===== config.mk =====
export PLATFORM = ihp-sg13g2
export DESIGN_NAME = hb_iodev_ctrl
export DESIGN_NICKNAME = d
export VERILOG_FILES = /design/src/rtl/hb_iodev_ctrl.sv
export SDC_FILE = /design/constraint.sdc
export NUM_CORES = 1
export LEC_CHECK = 0
export BUFFER_PORTS_ARGS = -buffer_cell sg13g2_buf_2
export CORE_MARGIN = 30
export CORE_UTILIZATION = 40
export CTS_CLUSTER_SIZE = 8
export DETAILED_ROUTE_END_ITERATION = 7
export PLACE_DENSITY = 0.61
export SYNTH_ARGS = -nofsm -noshare
export SYNTH_HDL_FRONTEND = slang
export SYNTH_SLANG_ARGS = --single-unit

===== constraint.sdc =====
create_clock -name clk -period 1.3 [get_ports clk]
set_input_delay 0.26 -clock clk [delete_from_list [all_inputs] [get_ports clk]]
set_output_delay 0.26 -clock clk [all_outputs]
set_load 0.02 [all_outputs]

===== src/rtl/hb_iodev_ctrl.sv =====
// hb_iodev_ctrl: I/O window decode, output registers and input FIFOs for the Hummingbird CPU.
// Define HB_IODEV_IRQ_EN to add the irq output and the interrupt mask register at offset 14.
module hb_iodev_ctrl #(
    parameter int DATA_W      = 8,
    parameter int ADDR_W      = 12,
    parameter int NUM_ODEV    = 3,
    parameter int NUM_IDEV    = 1,
    parameter int IFIFO_DEPTH = 4
) (
    input  logic                       clk,
    input  logic                       rst,
    input  logic [ADDR_W-1:0]          io_address,
    input  logic                       csram_bar,
    input  logic                       weram_bar,
    input  logic                       bootloader_done,
    input  logic [DATA_W-1:0]          wdata,
    output logic [DATA_W-1:0]          rdata,
    output logic                       rdata_oe,
    output logic                       ram_sel,
    output logic [NUM_ODEV*DATA_W-1:0] odev_data,
    output logic [NUM_ODEV-1:0]        odev_strobe,
    input  logic [NUM_IDEV*DATA_W-1:0] idev_data,
    input  logic [NUM_IDEV-1:0]        idev_valid,
    output logic [NUM_IDEV-1:0]        idev_ready
`ifdef HB_IODEV_IRQ_EN
    ,
    output logic                       irq
`endif
);
    localparam int PTR_W = $clog2(IFIFO_DEPTH) + 1;
    localparam int IDX_W = PTR_W - 1;
    localparam int UFLOW_BIT = 7;
    localparam logic [3:0] OFF_STATUS = 4'd15;
`ifdef HB_IODEV_IRQ_EN
    localparam logic [3:0] OFF_MASK = 4'd14;
`endif

    logic                window_s;
    logic                io_hit_s;
    logic                first_s;
    logic                end_s;
    logic                wr_commit_s;
    logic                rd_done_s;
    logic [3:0]          offset_s;
    logic [DATA_W-1:0]   live_rdata_s;
    logic [DATA_W-1:0]   status_s;
    logic                live_empty_s;
    logic [NUM_IDEV-1:0] empty_s;
    logic [NUM_IDEV-1:0] full_s;
    logic [NUM_IDEV-1:0] push_s;
    logic [NUM_IDEV-1:0] pop_s;
    logic [DATA_W-1:0]   head_s [NUM_IDEV];

    logic                               in_access_q, in_access_d;
    logic                               acc_hit_q, acc_hit_d;
    logic                               acc_rd_q, acc_rd_d;
    logic                               acc_empty_q, acc_empty_d;
    logic [3:0]                         acc_off_q, acc_off_d;
    logic [DATA_W-1:0]                  rdata_q, rdata_d;
    logic [NUM_ODEV-1:0][DATA_W-1:0]    odev_q, odev_d;
    logic [NUM_ODEV-1:0]                strobe_q, strobe_d;
    logic                               underflow_q, underflow_d;
    logic [PTR_W-1:0]                   wr_ptr_q [NUM_IDEV];
    logic [PTR_W-1:0]                   wr_ptr_d [NUM_IDEV];
    logic [PTR_W-1:0]                   rd_ptr_q [NUM_IDEV];
    logic [PTR_W-1:0]                   rd_ptr_d [NUM_IDEV];
    logic [DATA_W-1:0]                  fifo_mem_q [NUM_IDEV][IFIFO_DEPTH];
    logic [DATA_W-1:0]                  fifo_mem_d [NUM_IDEV][IFIFO_DEPTH];
`ifdef HB_IODEV_IRQ_EN
    logic [DATA_W-1:0]                  mask_q, mask_d;
    logic                               irq_q, irq_d;
    assign irq = irq_q;
`endif

    assign window_s    = &io_address[ADDR_W-1:4];
    assign offset_s    = io_address[3:0];
    assign io_hit_s    = !csram_bar && window_s && bootloader_done;
    assign ram_sel     = !csram_bar && (!window_s || !bootloader_done);
    assign first_s     = !csram_bar && !in_access_q;
    assign end_s       = csram_bar && in_access_q;
    assign wr_commit_s = first_s && io_hit_s && !weram_bar;
    assign rd_done_s   = end_s && acc_hit_q && acc_rd_q;
    assign rdata_oe    = io_hit_s && weram_bar;
    // After the first cycle the captured value is shown so a long read cannot change under the CPU.
    assign rdata       = rdata_oe ? (in_access_q ? rdata_q : live_rdata_s) : '0;
    assign odev_data   = odev_q;
    assign odev_strobe = strobe_q;

    // FIFO occupancy flags, heads and producer handshake.
    always_comb begin
        for (int k = 0; k < NUM_IDEV; k++) begin
            empty_s[k]    = (wr_ptr_q[k] == rd_ptr_q[k]);
            full_s[k]     = (wr_ptr_q[k][PTR_W-1] != rd_ptr_q[k][PTR_W-1]) &&
                            (wr_ptr_q[k][IDX_W-1:0] == rd_ptr_q[k][IDX_W-1:0]);
            head_s[k]     = fifo_mem_q[k][rd_ptr_q[k][IDX_W-1:0]];
            idev_ready[k] = !full_s[k];
            push_s[k]     = idev_valid[k] && !full_s[k];
        end
    end

    // Combinational read mux for the live address.
    always_comb begin
        status_s = '0;
        for (int k = 0; k < NUM_IDEV; k++) begin
            status_s[k] = !empty_s[k];
        end
        status_s[UFLOW_BIT] = underflow_q;
        live_rdata_s = '0;
        live_empty_s = 1'b0;
        for (int i = 0; i < NUM_ODEV; i++) begin
            live_rdata_s = (offset_s == 4'(i)) ? odev_q[i] : live_rdata_s;
        end
        for (int k = 0; k < NUM_IDEV; k++) begin
            live_rdata_s = (offset_s == 4'(8 + k)) ? (empty_s[k] ? '0 : head_s[k]) : live_rdata_s;
            live_empty_s = (offset_s == 4'(8 + k)) ? empty_s[k] : live_empty_s;
        end
        case (offset_s)
            OFF_STATUS: live_rdata_s = status_s;
`ifdef HB_IODEV_IRQ_EN
            OFF_MASK:   live_rdata_s = mask_q;
`endif
            default:    live_rdata_s = live_rdata_s;
        endcase
    end

    // Next-state: access capture, register writes, underflow and FIFO pointers.
    always_comb begin
        in_access_d = !csram_bar;
        if (first_s) begin
            acc_hit_d   = io_hit_s;
            acc_rd_d    = weram_bar;
            acc_off_d   = offset_s;
            acc_empty_d = live_empty_s;
            rdata_d     = live_rdata_s;
        end else begin
            acc_hit_d   = acc_hit_q;
            acc_rd_d    = acc_rd_q;
            acc_off_d   = acc_off_q;
            acc_empty_d = acc_empty_q;
            rdata_d     = rdata_q;
        end
        for (int i = 0; i < NUM_ODEV; i++) begin
            odev_d[i]   = (wr_commit_s && (offset_s == 4'(i))) ? wdata : odev_q[i];
            strobe_d[i] = wr_commit_s && (offset_s == 4'(i));
        end
        if (wr_commit_s && (offset_s == OFF_STATUS) && wdata[UFLOW_BIT]) begin
            underflow_d = 1'b0;
        end else if (rd_done_s && acc_empty_q) begin
            underflow_d = 1'b1;
        end else begin
            underflow_d = underflow_q;
        end
        fifo_mem_d = fifo_mem_q;
        for (int k = 0; k < NUM_IDEV; k++) begin
            pop_s[k]    = rd_done_s && !acc_empty_q && (acc_off_q == 4'(8 + k));
            wr_ptr_d[k] = wr_ptr_q[k] + {{(PTR_W-1){1'b0}}, push_s[k]};
            rd_ptr_d[k] = rd_ptr_q[k] + {{(PTR_W-1){1'b0}}, pop_s[k]};
            for (int j = 0; j < IFIFO_DEPTH; j++) begin
                fifo_mem_d[k][j] = (push_s[k] && (wr_ptr_q[k][IDX_W-1:0] == IDX_W'(j))) ?
                                   idev_data[k*DATA_W +: DATA_W] : fifo_mem_q[k][j];
            end
        end
`ifdef HB_IODEV_IRQ_EN
        if (wr_commit_s && (offset_s == OFF_MASK)) begin
            mask_d = wdata;
        end else begin
            mask_d = mask_q;
        end
        irq_d = |(~empty_s & mask_q[NUM_IDEV-1:0]);
`endif
    end

    // State registers; an access still in progress at reset is marked as a dead non-hit access.
    always_ff @(posedge clk) begin
        if (rst) begin
            in_access_q <= !csram_bar;
            acc_hit_q   <= 1'b0;
            acc_rd_q    <= 1'b0;
            acc_off_q   <= 4'd0;
            acc_empty_q <= 1'b0;
            rdata_q     <= '0;
            odev_q      <= '0;
            strobe_q    <= '0;
            underflow_q <= 1'b0;
            for (int k = 0; k < NUM_IDEV; k++) begin
                wr_ptr_q[k] <= '0;
                rd_ptr_q[k] <= '0;
            end
`ifdef HB_IODEV_IRQ_EN
            mask_q <= '0;
            irq_q  <= 1'b0;
`endif
        end else begin
            in_access_q <= in_access_d;
            acc_hit_q   <= acc_hit_d;
            acc_rd_q    <= acc_rd_d;
            acc_off_q   <= acc_off_d;
            acc_empty_q <= acc_empty_d;
            rdata_q     <= rdata_d;
            odev_q      <= odev_d;
            strobe_q    <= strobe_d;
            underflow_q <= underflow_d;
            for (int k = 0; k < NUM_IDEV; k++) begin
                wr_ptr_q[k] <= wr_ptr_d[k];
                rd_ptr_q[k] <= rd_ptr_d[k];
            end
`ifdef HB_IODEV_IRQ_EN
            mask_q <= mask_d;
            irq_q  <= irq_d;
`endif
        end
    end

    // FIFO storage has no reset; the pointers alone define occupancy.
    always_ff @(posedge clk) begin
        fifo_mem_q <= fifo_mem_d;
    end
endmodule


# Word level (Yosys, flattened, before mapping)
# Memory sizes are Yosys's and may differ from the RTL's.
# Index checks and enable logic that the tools add are counted.
# op_classes
mux	19
reduce_logical	39
bitwise_logic	1
n_lt_le_gt_ge	1
n_addsub	2
eq_ne	11
# ops
operator	count
$mux W8	10
$logic_and A1 B1 Y1	24
$bmux W8 S2	1
$eq A4 B4 Y1 const B	3
$logic_not A1 Y1	8
$reduce_and A8 Y1	1
$add A3 B1 Y3	2
$mux W1	6
$mux W3	2
$reduce_or A3 Y1	2
$eq A2 B2 Y1 const B	2
$eq A4 B1 Y1 const B	1
$eq A4 B2 Y1 const B	1
$logic_not A4 Y1	1
$eq A3 B3 Y1	1
$ge A3 B3 Y1 const B	1
$not A2 Y3	1
$eq A2 B1 Y1 const B	1
$eq A2 B2 Y1	1
$logic_not A2 Y1	1
$reduce_or A2 Y1	1
$logic_or A1 B1 Y1	1
$ne A1 B1 Y1	1
# totals
n_memories	2
mem_bits_rw	6
word_cells	90
in_bits	34
ff_bits	76
out_inout_bits	38
# mem_list
memory	depth	word_bits	rd	rd_ports_with_merged_regs	wr	line	source
rd_ptr_q	1	3	1	0	1	65	logic [PTR_W-1:0] rd_ptr_q [NUM_IDEV];
wr_ptr_q	1	3	1	0	1	63	logic [PTR_W-1:0] wr_ptr_q [NUM_IDEV];

# Logic depth before layout (Yosys ltp)
# Gate-level depths: netlist of run 1.
# An unclocked memory read counts as a cell.
# depth
depth_word	10
mapped_depth	8

# Worst setup path before layout of run 1
# Ideal clock, no wire load.
# synth_path
path_kind	input to output
from	input port io_address[0]
to	output port rdata[5]
n_path_buf	2
slack_ps	-56
path_stages	6
t_arrival_ps	1096
cell_sequence	buf_4 nor4_2 buf_4 and2_1 nor3_1 a221oi_1
# synth_via
elab_chain_cells	8
# synth_rtl
item	line	source
start: declaration	12	input logic [ADDR_W-1:0] io_address,
$logic_not A4 Y1	111	live_rdata_s = (offset_s == 4'(i)) ? odev_q[i] : live_rdata_s;
$mux W8 (3 in series)	111	
$mux W8	114	live_rdata_s = (offset_s == 4'(8 + k)) ? (empty_s[k] ? '0 : head_s[k]) : live_rdata_s;
$mux W8 (*)	117	case (offset_s)
$mux W8 (*) (2 in series)	85	assign rdata = rdata_oe ? (in_access_q ? rdata_q : live_rdata_s) : '0;
end: declaration	17	output logic [DATA_W-1:0] rdata,
# Mark *: on every way between the ends. The rest lies on a longest branch, timed or not.

# Final worst setup path of run 1
# layout_path
from	memory rd_ptr_q[0][2] in the netlist's numbering
to	output port rdata[2]
# layout_via
elab_chain_cells	7
# layout_rtl
item	line	source
start: declaration	65	
$mem_v2 Z1 W3	n/a	
$eq A3 B3 Y1	92	empty_s[k] = (wr_ptr_q[k] == rd_ptr_q[k]);
$mux W8 (2 in series)	114	
$mux W8	117	
$mux W8 (2 in series)	85	
# Every way passes these cells.

==> results of run 1 <==
## layer usage
metal,track usage [%],up-vias,wire [um]
Metal5,0,-,0
Metal4,0.0557,0,307
Metal3,9.11,66,7240
Metal2,15.2,1676,9850
Metal1,-,1978,-
## state kept, by name (all words and copies together), names as in the netlist
signal       flops
acc_empty_q      1
acc_hit_q        1
acc_off_q        4
acc_rd_q         1
fifo_mem_q      32
in_access_q      1
odev_data       24
odev_strobe      3
rd_ptr_q         3
rdata_q          8
underflow_q      1
wr_ptr_q         3
## worst paths after layout
path                                     to  slack (ps)  cells past startpoint
setup reg to reg    rdata_q[2]$_SDFFE_PP0P_        -340                     16
hold / removal    wr_ptr_q[0][2]$_SDFF_PP0_         150                      2
setup / recovery                   rdata[2]        -390                      7
hold reg to reg   acc_off_q[0]$_SDFFE_PP0P_         300                      2
## per-stage QoR
step / power (mW) / instances / hold WS, ps / TNS [ps] / worst slack [ps]
final: 7.10 / 666 / 147 / -2840 / -386
after global routing: 7.30 / 666 / 127 / -5050 / -500
after CTS: 7.13 / 660 / 135 / -2650 / -347
after detailed placement: 4.38 / 608 / 290 / -1120 / -167
after global placement: 4.36 / 608 / 285 / -929 / -156
after floorplan: 4.21 / 485 / 270 / -71.8 / -35.9
## synthesized netlist by cell type (all sizes together), types with 2 or more instances
master / count
dfrbpq: 82
a221oi: 16
xor2: 2
or2: 2
buf: 38
or4: 2
and3: 7
nand2: 14
nand3b: 13
inv: 19
nand4: 4
mux4: 8
o21ai: 28
a21oi: 40
and2: 8
nor3: 22
mux2: 36
nor4: 3
nand3: 38
or3: 2
and4: 5
nor2: 9
xnor2: 3
## final cells by class
type / instances / area (um2)
clock buffers: 17 / 749
repair buffers: 188 / 1850
clock inverters: 14 / 76.2
tie cells: 82 / 595
fillers: 1050 / 8340
multi-input cells: 264 / 3200
flip-flops and latches: 82 / 4020
inverters: 19 / 116
## critical path, delay by kind of cell (launching register included)
family / cells / cell delay (ps)
buffers and inverters: 3 / 350
and+or+nand+nor: 2 / 200
xor gates and xnor gates: 1 / 140
DFF: 1 / 210
AOI/OAI and AO/OA: 1 / 220
## cells by family (layout without fill, tap and decap cells)
group | Yosys count | after routing
DFF | 82 | 82
muxes | 44 | 44
AOI/OAI and AO/OA | 85 | 85
buffers and inverters | 57 | 238
xor gates and xnor gates | 5 | 5
other | 1 | 82
and+or+nand+nor | 130 | 130
## where the power goes
group	switching (mW)	internal, mW
Sequential	0.0915	3.78
Clock	0.842	1.87
Combinational	0.217	0.295
Total	1.15	5.95
## repair_timing
action / in CTS / in global routing
pin swaps: 8 / 8
gates resized for setup: 5 / 16
endpoints found under the setup margin: 10 / 43
setup buffers: 21 / 9
==> flow_summary.yaml, run 1 <==
clock_network:
  holdBufCountCts: 0
  cts_tree: "done"
  cts_made_buffers: 17
  cts_max_level: 4
  insertion_delay_ps: 300
  clkTransAtPathRegs_ps: 30
  clockBufferDepth: 2
  clkSinkCount: 82
  root_buffer: "buf_8"
final_layout:
  stdcell_area_mm2: 0.0106
  final_common_cell: "buf_2"
  drive_gt1_share_pct: 20.6
  final_util_pct: 56.0
  design.final.nets: 688
  syn_to_final_growth_pct: 36.2
  final_cell_mix: "86 x buf_2, 82 x tiehi, 81 x dfrbpq_1"
  diodes: 0
critical_path:
  arrival_ps: 1430
  slowest_stage: "a221oi_1"
  start_kind: "flop"
  cp_slowest_stage_delay_ps: 220
  endpoint_kind: "output port"
  crit_type: "flop to output port"
  critPathRequiredTime_ps: 1040
  timing.rr.start: "rd_ptr_q[0][2]$_SDFF_PP0_"
  crit_start: "rd_ptr_q[0][2]$_SDFF_PP0_"
  cp_cell_sequence: "xor2_1, nand3b_1, buf_8, nand3_1, buf_1, a221oi_1, buf_2"
  path_max_fanout: 5
power:
  power_density_mw_per_mm2: 669
  leakagePower_nw: 588
  ir_worst_vdd_mv: 6.41
global_routing:
  grt_pass1_vias: 3877
  grt_pass1_wl_mm: 26.6
  overflow: 0
  track_usage_pct: 5.92
  grt_max_degree: 17
  antenna_found_initial: 0
timing:
  min_period_ps: 1690
  slew_headroom_pct: 89.3
  setup_viol: 10
  tightest_slew_ps: 268
  rsz0062_at_grt: "true"
  fmax_mhz: 593
  drv_fanout: 1
  finalHoldViolCount: 0
  period_share_pct: 130
  fin_ws_ps: -386
  drv_slew: 0
  fin_skew_ps: 8.72
synthesis:
  yosysSeqAreaShare_pct: 51.6
  synth_xor_area_share_pct: 0.932
  syn_area_per_cell_um2: 19.3
  synth.area.mux_share_pct: 12.3
  synth_top_area_share_pct: 51.6
  synth-compound-area-share_pct: 11.0
  synth_area_mm2: 0.00779
  ys_ff_latch: 82
  synth_cell_type_count: 33
  synth_warnings: 1
  synth_cells: 404
  yosysTopAreaCell: "dfrbpq_1"
  synth_comb_area_leader: "simple AND/OR/NAND/NOR gates"
  yosys-top-cells-area: "dfrbpq_1 52%, mux2_1 8.4%, a21oi_1 4.7%"
  yosys.area_share.simple_pct: 16.8
  synth-main-ff-cell: "dfrbpq_1"
die:
  start_util_pct: 41.1
  core_area_mm2: 0.0189
  fp-row-count: 36
  num_io_pins: 72
  fp.dieArea_mm2: 0.0398
  die_h_um: 200
  die_x_um: 200
  taps: 0
run_status:
  violations: "fanout limit, setup timing"
  outcome: "finished, violations left"
routing:
  firstDrtPassIters: 4
  wire_per_inst_um: 26.1
  drtIter0Drc: 208
  avgViaCountPerCell: 5.59
  wirelength_mm: 17.4
  drc: 0
  ant_nets: 0
  vias: 3720
place:
  placed_area_mm2: 0.00945
  routabilityCongestion: 0.531
  port_buffers: 71
  place_hpwl_mm: 13.8
min_path:
  hp-start: "rst"
  min_path_type: "input pin to flop"
job:
  maxCapViolations: 0
Power figures use the tool's default switching activity.
==> inputs of run 2 (changes only) <==
--- a/config.mk
+++ b/config.mk
@@ -5,6 +5,7 @@
 export SDC_FILE = /design/constraint.sdc
 export NUM_CORES = 1
 export LEC_CHECK = 0
+export ABC_AREA = 1
 export BUFFER_PORTS_ARGS = -buffer_cell sg13g2_buf_2
 export CORE_MARGIN = 30
 export CORE_UTILIZATION = 40
==> run 2 against run 1 <==
The flow still finishes with violations (fanout limit, setup timing). Sequential power barely moved. Critical path depth rose by 4. Combinational power fell by 5.5%. Non-clock buffer count fell by 3. Core utilization rose by 2.2 points. Final area rose by 3.6%.
==> flow_summary.yaml, run 2 <==
run_status:
  outcome: "finished, violations left"
  violations: "fanout limit, setup timing"
final_layout:
  regArea_mm2: 0.00402
  stdcell_area_mm2: 0.0110
  drive_gt1_share_pct: 25.8
  final_common_cell: "nor2_1"
  syn_to_final_growth_pct: 41.6
  final_cell_mix: "90 x nor2_1, 86 x buf_2, 82 x tiehi"
  fill_cells: 1067
  diodes: 0
  multi_input_area_mm2: 0.00339
  design.final.nets: 806
  largest_register: "fifo_mem_q"
  largest_reg_flops: 32
timing:
  min_period_ps: 1650
  fmax_mhz: 606
  rsz0062_at_grt: "true"
  fin_ws_ps: -351
  hold_ws_ps: 135
  drv_slew: 0
  tightest_slew_ps: 217
  fin_skew_ps: 3.30
  setup_viol: 10
  period_share_pct: 127
  finalHoldViolCount: 0
  slew_headroom_pct: 91.4
  drv_fanout: 1
die:
  die_h_um: 199
  num_io_pins: 72
  fp-row-count: 36
  fp.dieArea_mm2: 0.0397
  start_util_pct: 41.1
  taps: 0
  core_area_mm2: 0.0189
  die_x_um: 199
routing:
  wire_per_inst_um: 22.5
  drc: 0
  ant_nets: 0
  drtIter0Drc: 163
  vias: 3926
  wirelength_mm: 17.6
  avgViaCountPerCell: 5.01
  firstDrtPassIters: 4
place:
  routabilityCongestion: 0.527
  port_buffers: 71
  placed_area_mm2: 0.00953
  place_hpwl_mm: 13.9
synthesis:
  synth_area_mm2: 0.00776
  yosysTopAreaCell: "dfrbpq_1"
  synth.most_common_cell: "nor2_1"
  synth_cell_type_count: 29
  synth_warnings: 1
  yosysSeqAreaShare_pct: 51.8
  synth-main-ff-cell: "dfrbpq_1"
  ys_ff_latch: 82
  yosys-top-cells-area: "dfrbpq_1 52%, nor2_1 9.3%, o21ai_1 8.4%"
  synth_top_area_share_pct: 51.8
  syn_area_per_cell_um2: 15.2
  yosys-top-cells-count: "99 x nor2_1, 82 x dfrbpq_1, 72 x o21ai_1, 67 x nand2_1, 34 x inv_1"
  synth_cells: 510
clock_network:
  clockBufferDepth: 2
  clkTransAtPathRegs_ps: 30
  cts_max_level: 4
  root_buffer: "buf_8"
  cts_tree: "done"
  clkSinkCount: 82
  insertion_delay_ps: 300
  cts_made_buffers: 17
job:
  maxCapViolations: 0
critical_path:
  critPathRequiredTime_ps: 1040
  ff2ff_path_depth: 17
  start_kind: "flop"
  r2r_slack_ps: -230
  crit_type: "flop to output port"
  path_max_fanout: 6
  endpoint_kind: "output port"
  arrival_ps: 1390
global_routing:
  grt_pass1_vias: 4132
  antenna_found_initial: 0
  overflow: 0
  track_usage_pct: 6.08
  grt_max_degree: 17
  grt_pass1_wl_mm: 27.1
min_path:
  min_path_type: "input pin to flop"
  hold_depth: 2
power:
  ir_worst_vdd_mv: 19.7
  power_density_mw_per_mm2: 643
  leakagePower_nw: 561
## run 2: metal layers
metal / wire length [um] / track usage, %
Metal5: 0 / 0
Metal3: 7740 / 9.73
Metal4: 159 / 0.0557
Metal2: 9720 / 15.1
## run 2: layout make-up
type	count	area share [%]
sequential	82	36.6
clock buffer	17	6.82
clock inverter	14	0.693
inverter	39	2.20
multi-input combinational	365	30.8
tie	82	5.42
timing repair buffer	185	17.5
## run 2: cells by family (layout without fill, tap and decap cells)
family          Yosys count  after routing  share of synthesized area, %
other cells               1             82                        0.0935
flops                    82             82                          51.8
compound gates           91             91                          10.7
xor+xnor                  3              3                         0.561
buf+inv                  62            255                          6.03
simple gates            271            271                          30.9
## run 2: what timing repair did
action	CTS	global route
setup buffers	24	16
hold buffers	0	0
pin swaps	18	35
resized for setup	19	50
setup endpoints to repair	9	25
## run 2: per-stage QoR
step	TNS (ps)	util [%]	power, mW	setup slack, ps	instances
2_1_floorplan	0	-	4.16	32.4	591
3_3_place_gp	-732	50.5	4.31	-117	726
3_5_place_dp	-1790	50.5	4.33	-127	726
4_1_cts	-2970	56.3	7.09	-331	781
5_1_grt	-4050	58.2	7.30	-469	784
6_report	-2730	58.2	7.07	-351	784
## run 2: power breakdown
part / internal [mW] / switching (mW)
sequential: 3.77 / 0.0880
clock: 1.87 / 0.853
combinational: 0.199 / 0.285
## run 2: worst paths after layout
| kind | endpoint | start |
|---|---|---|
| worst max-delay path | rdata[3] | rd_ptr_q[0][0]$_SDFF_PP0_ |
| worst min-delay path | in_access_q$_DFF_P_ | csram_bar |
| worst max register to register | rdata_q[4]$_SDFFE_PP0P_ | rd_ptr_q[0][0]$_SDFF_PP0_ |
| worst min register to register | fifo_mem_q[24]$_DFFE_PP_ | fifo_mem_q[24]$_DFFE_PP_ |
## run 2: critical path, stage by stage (launching register included)
cell,delay [ps]
dfrbpq_2,200
buf_8,100
buf_1,80
buf_2,90
a21oi_2,80
nand2_2,60
o21ai_1,80
nand3_1,120
nand2_1,70
nor2_1,40
nor2_1,80
buf_2,120
